`config.mk`:
```
export PLATFORM = asap7
export DESIGN_NAME = turn_timer_ctrl
export DESIGN_NICKNAME = d
export VERILOG_FILES = /design/src/rtl/turn_timer_pkg.sv /design/src/rtl/turn_timer_ctrl_seg7.sv /design/src/rtl/turn_timer_ctrl.sv
export SDC_FILE = /design/constraint.sdc
export NUM_CORES = 1
export LEC_CHECK = 0
export ABC_AREA = 0
export BUFFER_PORTS_ARGS = -buffer_cell BUFx4_ASAP7_75t_R
export CAP_MARGIN = 40
export CELL_PAD_IN_SITES_DETAIL_PLACEMENT = 0
export CELL_PAD_IN_SITES_GLOBAL_PLACEMENT = 1
export CORE_MARGIN = 1.2
export CORE_UTILIZATION = 40
export CORNER = TC
export CTS_BUF_LIST = BUFx8_ASAP7_75t_R
export DETAILED_ROUTE_END_ITERATION = 16
export PLACE_DENSITY_LB_ADDON = 0.1
export SKIP_CTS_REPAIR_TIMING = 1
export SYNTH_ARGS = -nofsm -noshare
export SYNTH_HDL_FRONTEND = slang
export SYNTH_SLANG_ARGS = --single-unit
```
`constraint.sdc`:
```
# times in ps, capacitances in fF
create_clock -name clk -period 310 [get_ports clk]
set_input_delay 46.5 -clock clk [delete_from_list [all_inputs] [get_ports clk]]
set_output_delay 46.5 -clock clk [all_outputs]
set_load 0.5 [all_outputs]
```
`src/rtl/turn_timer_pkg.sv`:
```
// Shared types and constants for the turn timer controller.
// Used by turn_timer_ctrl and seg7_hex_decoder.
package turn_timer_pkg;

  typedef enum logic [2:0] {
    IDLE,
    CLEAR,
    RUN,
    EXPIRE,
    SWITCH,
    DONE
  } state_e;

  localparam int MISS_W = 2;

  localparam logic [6:0] SEG7_BLANK = 7'h7F;

endpackage

```
`src/rtl/turn_timer_ctrl_seg7.sv`:
```
// seg7_hex_decoder: hex nibble to active-low seven-segment pattern.
// Segment order is a..g on bit0..bit6.
module seg7_hex_decoder
  import turn_timer_pkg::*;
(
  input  logic [3:0] hex,
  output logic [6:0] seg_n
);

  always_comb begin
    seg_n = SEG7_BLANK;
    unique case (hex)
      4'h0: seg_n = 7'h40;
      4'h1: seg_n = 7'h79;
      4'h2: seg_n = 7'h24;
      4'h3: seg_n = 7'h30;
      4'h4: seg_n = 7'h19;
      4'h5: seg_n = 7'h12;
      4'h6: seg_n = 7'h02;
      4'h7: seg_n = 7'h78;
      4'h8: seg_n = 7'h00;
      4'h9: seg_n = 7'h10;
      4'hA: seg_n = 7'h08;
      4'hB: seg_n = 7'h03;
      4'hC: seg_n = 7'h46;
      4'hD: seg_n = 7'h21;
      4'hE: seg_n = 7'h06;
      4'hF: seg_n = 7'h0E;
    endcase
  end

endmodule

```
`src/rtl/turn_timer_ctrl.sv`:
```
// Two-player turn timer: per-turn countdown, timeouts, forfeit.
// Optional seven-segment output enabled by SEG7_DISPLAY_EN.
module turn_timer_ctrl
  import turn_timer_pkg::*;
#(
  parameter int TURN_SECONDS = 10,
  parameter int MAX_MISSES   = 3
) (
  input  logic       clk,
  input  logic       rst,
  input  logic       game_start,
  input  logic       move_valid,
  input  logic       game_over,
  input  logic [3:0] count,
  output logic       timer_start,
  output logic       timer_clr,
  output logic       player,
  output logic [3:0] remaining,
  output logic       timeout,
  output logic       forfeit,
`ifdef SEG7_DISPLAY_EN
  output logic [6:0] seg_n,
`endif
  output logic       loser
);

  localparam logic [3:0] TS = 4'(TURN_SECONDS);
  localparam logic [MISS_W-1:0] MM = MISS_W'(MAX_MISSES);

  state_e state_q, state_d;
  logic player_q, player_d;
  logic forfeit_q, forfeit_d;
  logic loser_q, loser_d;
  logic [1:0][MISS_W-1:0] miss_q, miss_d;
  logic [MISS_W-1:0] miss_cur, miss_inc;

  assign miss_cur = miss_q[player_q];
  assign miss_inc = (&miss_cur) ? miss_cur
                  : miss_cur + MISS_W'(1);

  always_comb begin
    state_d     = state_q;
    player_d    = player_q;
    miss_d      = miss_q;
    forfeit_d   = forfeit_q;
    loser_d     = loser_q;
    timer_start = 1'b0;
    timer_clr   = 1'b0;
    timeout     = 1'b0;
    remaining   = 4'd0;
    unique case (state_q)
      IDLE: ;
      CLEAR: begin
        timer_clr = 1'b1;
        remaining = TS;
        state_d   = RUN;
      end
      RUN: begin
        timer_start = 1'b1;
        remaining   = (count >= TS) ? 4'd0 : TS - count;
        if (game_over) begin
          state_d = DONE;
        end else if (move_valid) begin
          state_d          = SWITCH;
          miss_d[player_q] = '0;
        end else if (count >= TS) begin
          state_d = EXPIRE;
        end
      end
      EXPIRE: begin
        timeout          = 1'b1;
        miss_d[player_q] = miss_inc;
        if (miss_inc >= MM) begin
          state_d   = DONE;
          forfeit_d = 1'b1;
          loser_d   = player_q;
        end else begin
          state_d = SWITCH;
        end
      end
      SWITCH: begin
        remaining = TS;
        player_d  = ~player_q;
        state_d   = CLEAR;
      end
      DONE: ;
      default: state_d = IDLE;
    endcase
    // A new game overrides whatever the current state decided.
    if (game_start) begin
      state_d   = CLEAR;
      player_d  = 1'b0;
      miss_d    = '0;
      forfeit_d = 1'b0;
      loser_d   = 1'b0;
    end
  end

  always_ff @(posedge clk) begin
    if (rst) begin
      state_q   <= IDLE;
      player_q  <= 1'b0;
      miss_q    <= '0;
      forfeit_q <= 1'b0;
      loser_q   <= 1'b0;
    end else begin
      state_q   <= state_d;
      player_q  <= player_d;
      miss_q    <= miss_d;
      forfeit_q <= forfeit_d;
      loser_q   <= loser_d;
    end
  end

  assign player  = player_q;
  assign forfeit = forfeit_q;
  assign loser   = loser_q;

`ifdef SEG7_DISPLAY_EN
  logic [6:0] hex_seg_n;

  seg7_hex_decoder u_seg7 (
    .hex   (remaining),
    .seg_n (hex_seg_n)
  );

  assign seg_n = (state_q == IDLE) ? SEG7_BLANK : hex_seg_n;
`endif

endmodule

```
# [Yosys cells after proc, flatten, opt, wreduce, memory -nomap -nowiden]
# Index checks and enable logic that the tools add are counted.
[totals] reg_bits=10 output_inout_bits=10 wordCells=58
[classes] addsub=2 n_lt_le_gt_ge=4 eq_ne=10 n_mux=20 n_bitwise=4 reduce_logical=11
[op_table] op="$pmux W4 S2" count=2
[op_table] op="$pmux W3 S5" count=1
[op_table] op="$mux W4" count=3
[op_table] op="$mux W3" count=3
[op_table] op="$mux W2" count=4
[op_table] op="$reduce_and A2 Y1" count=4
[op_table] op="$eq A3 B2 Y1 const B" count=2
[op_table] op="$eq A3 B3 Y1 const B" count=2
[op_table] op="$reduce_or A2 Y1" count=3
[op_table] op="$mux W1" count=5
[op_table] op="$ne A5 B5 Y1 const B" count=1
[op_table] op="$and A4 B4 Y4" count=1
[op_table] op="$bwmux W4" count=1
[op_table] op="$ge A4 B4 Y1 const B" count=1
[op_table] op="$ne A2 B2 Y1 const B" count=2
[op_table] op="$ne A4 B4 Y1 const B" count=1
[op_table] op="$not A4 Y4" count=1
[op_table] op="$sub A4 B4 Y4 const A" count=1
[op_table] op="$eq A3 B1 Y1 const B" count=1
[op_table] op="$logic_not A3 Y1" count=1
[op_table] op="$reduce_and A3 Y1" count=1
[op_table] op="$add A2 B1 Y2 const B" count=1
[op_table] op="$demux W2 S1" count=1
[op_table] op="$ge A2 B2 Y1 const B" count=1
[op_table] op="other kinds (6)" count=7

# [Depth between registers and ports, before layout]
# Gate-level depths: netlist of run 1.
[depth] word_depth=9 ltp_mapped=7 mapped_depth_nobuf=6

# [Worst setup path after synthesis of run 1]
# Ideal clock, no wire load.
[synth_path] path_type="reg2reg" startpoint="reg state_q[2]" endpoint="reg state_q[0]" arrival_ps=212.5 required_time_ps=295.8 setup_slack_ps=83.3 path_stages_with_launch=8 n_path_buf=1 synth_period_minus_slack_ps=226.7 cell_sequence="DFFHQNx1 -> INVx2 -> OR3x1 -> BUFx6f -> INVx8 -> AO221x1 -> AO21x1 -> AND2x4"
[synth_via] elab_chain_len=4
[synth_rtl] item="start, declared" line="turn_timer_ctrl.sv:30" text="state_e state_q, state_d;"
[synth_rtl] item="start signal, assigned" line="turn_timer_ctrl.sv:107" text="state_q <= state_d;"
[synth_rtl] item="$eq A3 B3 Y1 or $logic_not A3 Y1 (tied branches)" line="turn_timer_ctrl.sv:51" text="unique case (state_q)"
[synth_rtl] item="$reduce_or A2 Y1 (no line)"
[synth_rtl] item="$pmux W3 S5 or $ne A2 B1 Y1 (tied branches)"
[synth_rtl] item="$mux W1 or $reduce_and A2 Y1 (tied branches)"
# Parallel ways exist; a longest one is shown, timed or not.
# A chain may end at the register's enable or synchronous reset.

# [Worst setup path after layout of run 1]
[layout_path] startpoint="reg state_q[1]" endpoint="out remaining[3]"
[layout_via] elab_chain_len=3
[layout_rtl] item="$eq A3 B3 Y1 or $eq A3 B1 Y1 (tied branches)" line="turn_timer_ctrl.sv:51"
[layout_rtl] item="$reduce_or A2 Y1 (no line)"
[layout_rtl] item="$pmux W4 S2 *" line="turn_timer_ctrl.sv:51"
[layout_rtl] item="end, declared" line="turn_timer_ctrl.sv:18" text="output logic [3:0] remaining,"
# Mark *: on every way between the ends. The rest lies on a longest branch, timed or not.

==> summary.txt, run 1 <==
Pre-antenna DRT Iters -> 3
worst slack, placed -> 60.2 ps
CP max FO -> 7
Slew HR -> 70.7%
Die H -> 7.29 um
Antenna Nets Post-Route -> 0
Slew Limit Fails -> 0
compound-cell area share of the yosys netlist -> 29.7%
DR WL M4 -> 14 um
ranking of synthesized cells by area -> DFFHQNx1, OA21x2, AND3x1, AND2x2, AO21x1
status -> complete, no violations
Setup violations, final -> 0
Avg Inst Size Synth -> 0.121 um^2
synthesized cell area -> 9.56 um^2
area grow syn2layout -> 32.5%
HP Class -> in -> reg
Inserted Diodes -> 0
dominant cell type by area after synthesis -> DFFHQNx1
DRC errors left -> 0
site row count -> 17
Core ar. -> 22.1 um^2
top cell type's share of synthesized area -> 30.5%
WL M2 -> 71 um
critical path class -> reg -> out
CTS tree -> built
number of global-route vias before repair -> 724
M3 wire length -> 80 um
CP required -> 264 ps
num ports -> 19
largest family of logic cells by synthesized area -> compound AO/OA/AOI/OAI gates
Die W -> 7.29 um
Max Clock Skew -> 0.934 ps
CTS buffer count -> 3
ys async rst share -> 0%
CP Launch Type -> flip-flop
fmax -> 3510 MHz
Adder-Cell Fraction of Synth Area -> 0%
Synth top cells by count -> DFFHQNx1, INVx1, OA21x2
port bufs -> 18
DR vias -> 733
first-pass GRT wire length -> 299 um
Netlist cell types -> 26
Syn. warnings -> 1
CTS max path bufs -> 2
Tmin final -> 285 ps
Final Net Count -> 107
fin crit share -> 91.9%
HPWL Detailed -> 137 um
PD cells -> 8820 mW/mm^2
Synth Register Bits -> 10
Starting Density -> 43.4%
Clk pin slew, worst setup/hold paths -> 11 ps
Setup WS post-layout -> 25.0 ps
ys flop type -> DFFHQNx1
final wirelength -> 174 um
syn nets -> 88
GRT Total Usage -> 4.40%
leakage -> 0.0130 uW
RSZ-0062 raised after global routing -> no
via/cell ratio -> 5.60
Fillers -> 119
H-tree depth -> 1
Skew-Pair Late Insertion Delay -> 42 ps
sequential share of the synthesized area -> 30.5%
Simple-Gate Fraction of Synth Area -> 24.1%
dpl cell area -> 12.0 um^2
most common cell in the netlist -> DFFHQNx1
xor and xnor area share after synthesis -> 5.03%
area of the multi-input gates -> 5.63 um^2
largest net degree at the start of global routing -> 10
GP Congestion -> 0.472
Slew @ Worst Pin -> 93.8 ps
wire per inst -> 1.33 um
fin area -> 12.7 um^2
setup tns final -> 0 ps
critical path capture point type -> output pin
aggregate global routing overflow -> 0
CTS Root Buffer Type -> BUFx8
Highest Signal Layer -> M5
DR iter-0 viols -> 14
Peak VDD IR -> 0.00361 V
Fin. Hold Viols -> 0
layout cell share with drive strength beyond 1 -> 48.5%
Syn Inst Count -> 79
CTS sink cnt -> 10
FF+latch area -> 2.92 um^2
arrival time of the worst setup path -> 238 ps
Die Area -> 53.1 um^2
number of max-cap violations -> 0
==> routing by layer <==
| metal | vias to the layer above | global-route usage (%) |
|---|---|---|
| M1 | 307 | - |
| M2 | 378 | 9.75 |
| M3 | 32 | 8.03 |
| M4 | 16 | 2.03 |
| M5 | 0 | 1.83 |
| M6 | 0 | 0 |
| M7 | - | 0 |
==> layout make-up <==
cell class              instances  share of cell area, %
multi-input cells              54                   44.4
flip-flops and latches         10                   23.0
repair buffers                 18                   14.5
well taps                      34                   7.83
clock buffers                   4                   5.52
inverters                      11                   4.72
==> state kept, by name (all words and copies together), names as in the netlist <==
name / count
state_q: 3
loser: 1
forfeit: 1
miss_q: 4
player: 1
==> logic make-up (layout without fill, tap and decap cells) <==
| group | after synthesis | count (layout) |
|---|---|---|
| AO/OA/AOI/OAI | 26 | 26 |
| XOR/XNOR | 3 | 3 |
| buffers and inverters | 15 | 33 |
| flip-flops | 10 | 10 |
| AND/OR/NAND/NOR | 25 | 25 |
==> worst paths after layout <==
path         cells after the start                 endpoint  slack, ps               startpoint
min                              3  state_q[0]$_SDFFE_PP0P_         39                      rst
min reg2reg                      2     forfeit$_SDFFE_PP0P_         68     forfeit$_SDFFE_PP0P_
max reg2reg                      6  state_q[0]$_SDFFE_PP0P_         60  state_q[2]$_SDFFE_PP0P_
max                              4             remaining[3]         25  state_q[1]$_SDFFE_PP0P_
==> critical path, cell delays in order (launching register included) <==
cell      delay, ps
DFFHQNx1         69
INVx1            31
AND3x1           40
AO32x1           31
BUFx4            24
==> per-stage QoR <==
stage / cells / hold WS [ps] / utilization, % / total power [uW]
2_1_floorplan: 79 / 58.7 / - / 48.6
3_3_place_gp: 127 / 67.8 / 54.3 / 54.5
6_report: 131 / 38.6 / 57.4 / 112
4_1_cts: 131 / 38.6 / 57.4 / 112
3_5_place_dp: 127 / 68.5 / 54.3 / 54.5
5_1_grt: 131 / 38.4 / 57.4 / 114
==> report_power, final <==
part | internal, uW | switching, uW | leakage, uW
logic | 7.97 | 5.56 | 0.00981
clock network | 43.4 | 14.8 | 0.000955
registers | 39.0 | 0.944 | 0.00220
total | 90.4 | 21.3 | 0.0130
==> layout by cell type, fill, tap and decap left out <==
| master | instances |
|---|---|
| AO221x1 | 1 |
| AND2x4 | 1 |
| OAI21x1 | 2 |
| XOR2x2 | 1 |
| OR3x1 | 2 |
| BUFx4 | 18 |
| AND4x2 | 1 |
| OA21x2 | 9 |
| NAND2x1 | 1 |
| AO21x1 | 6 |
| INVx1 | 9 |
| OAI22x1 | 3 |
| INVx2 | 1 |
| AND2x2 | 6 |
| OA211x2 | 2 |
| AOI21x1 | 1 |
| AO32x1 | 2 |
| INVx8 | 1 |
| XNOR2x2 | 2 |
| BUFx8 | 4 |
| NOR2x1 | 6 |
| OR4x2 | 1 |
| AND3x1 | 7 |
| DFFHQNx1 | 10 |
No activity file was read; power rests on OpenSTA's default activity.
==> inputs of run 2 (changes only) <==
--- a/config.mk
+++ b/config.mk
@@ -10,7 +10,6 @@
 export CAP_MARGIN = 40
 export CELL_PAD_IN_SITES_DETAIL_PLACEMENT = 0
 export CELL_PAD_IN_SITES_GLOBAL_PLACEMENT = 1
-export CORE_MARGIN = 1.2
 export CORE_UTILIZATION = 40
 export CORNER = TC
 export CTS_BUF_LIST = BUFx8_ASAP7_75t_R
==> constraint.sdc (replaced) <==
# times in ps, capacitances in fF
create_clock -name clk -period 365 [get_ports clk]
set_input_delay 36.5 -clock clk [delete_from_list [all_inputs] [get_ports clk]]
set_output_delay 36.5 -clock clk [all_outputs]
set_load 0.5 [all_outputs]
==> summary.txt, run 2 (synthesized netlist as in run 1, its figures left out) <==
number of global-route vias before repair -> 695
wire per inst -> 1.31 um
DRC errors left -> 0
HPWL Detailed -> 132 um
Slew HR -> 70.5%
Inserted Diodes -> 0
Max Clock Skew -> 1.18 ps
fin area -> 12.7 um^2
Tmin final -> 276 ps
max reg flops -> 4
fin crit share -> 75.5%
Worst path max stage delay -> 75 ps
Core ar. -> 22.3 um^2
FF+latch area -> 2.92 um^2
Largest regs -> miss_q: 4 flops, state_q: 3 flops
CP Launch Type -> flip-flop
Fillers -> 114
Pre-antenna DRT Iters -> 3
Setup WS post-layout -> 89.3 ps
Top reg by flops -> miss_q
setup tns final -> 0 ps
GRT Total Usage -> 4.81%
Skew-Pair Late Insertion Delay -> 43 ps
first-pass GRT wire length -> 291 um
largest net degree at the start of global routing -> 10
GP Congestion -> 0.481
number of max-cap violations -> 0
CP max FO -> 8
final wirelength -> 172 um
CTS buffer count -> 3
Hold WS -> 28.0 ps
most common cell after layout, fill and taps aside -> BUFx4
post-layout util -> 56.8%
layout cell share with drive strength beyond 1 -> 48.5%
HP Class -> in -> reg
via/cell ratio -> 5.61
CTS Root Buffer Type -> BUFx8
area of the multi-input gates -> 5.63 um^2
worst path cell trace -> INVx2, OR3x1, INVx8, BUFx4
Starting Density -> 42.9%
slowest CP cell -> DFFHQNx1
Setup violations, final -> 0
dpl cell area -> 12.0 um^2
H-tree depth -> 1
DR iter-0 viols -> 13
Hold Crit Start -> rst
leakage -> 0.0130 uW
critical path capture point type -> output pin
CTS tree -> built
critical path class -> reg -> out
Die Area -> 47.5 um^2
CP top delay family -> flip-flops
CTS max path bufs -> 2
Die W -> 6.89 um
PD cells -> 7500 mW/mm^2
Slew @ Worst Pin -> 94.4 ps
status -> complete, no violations
aggregate global routing overflow -> 0
Clk pin slew, worst setup/hold paths -> 11 ps
Final Net Count -> 107
worst slack, placed -> 114 ps
CP required -> 329 ps
area grow syn2layout -> 32.5%
fmax -> 3630 MHz
Fin. Hold Viols -> 0
Peak VDD IR -> 0.00314 V
num ports -> 19
Antenna Nets Post-Route -> 0
worst r2r src -> state_q[2]$_SDFFE_PP0P_
Die H -> 6.89 um
Critical Path Start -> state_q[2]$_SDFFE_PP0P_
Buf/Inv on CP -> 3
most frequent cells in the layout -> BUFx4, DFFHQNx1, INVx1, OA21x2, AND3x1
DR vias -> 735
arrival time of the worst setup path -> 239 ps
site row count -> 17
RSZ-0062 raised after global routing -> no
CTS sink cnt -> 10
Slew Limit Fails -> 0
port bufs -> 18
## run 2: power by group
group / internal [uW] / switching, uW / total [uW]
Sequential: 33.1 / 0.808 / 33.9
Clock: 36.9 / 12.8 / 49.7
Combinational: 6.77 / 4.69 / 11.5
## run 2: worst min-delay path, cell delays in order
cell and delay (ps):
BUFx4 20, INVx1 8, AND2x4 18
## run 2: per-layer routing
metal	wire [um]	GRT usage, %
M2	76	10.7
M3	72	7.66
M4	10	2.23
M5	13	3.42
M6	0	0
M7	0	0
## run 2: worst paths after layout
| kind | cells after the start | end | slack, ps |
|---|---|---|---|
| max | 4 | timeout | 89 |
| min | 3 | state_q[0]$_SDFFE_PP0P_ | 28 |
| max reg2reg | 6 | state_q[0]$_SDFFE_PP0P_ | 115 |
| min reg2reg | 2 | forfeit$_SDFFE_PP0P_ | 69 |
## run 2: area by class of cell
type / instances / share of cell area (%)
Sequential cell: 10 / 23.0
Tap cell: 34 / 7.83
Clock buffer: 4 / 5.52
Multi-Input combinational cell: 54 / 44.4
Timing Repair Buffer: 18 / 14.5
Inverter: 11 / 4.72
## run 2: per-stage QoR
step / total power (uW) / instances
2_1_floorplan: 41.3 / 79
3_3_place_gp: 46.3 / 127
3_5_place_dp: 46.3 / 127
4_1_cts: 95.7 / 131
5_1_grt: 97.3 / 131
6_report: 95.1 / 131
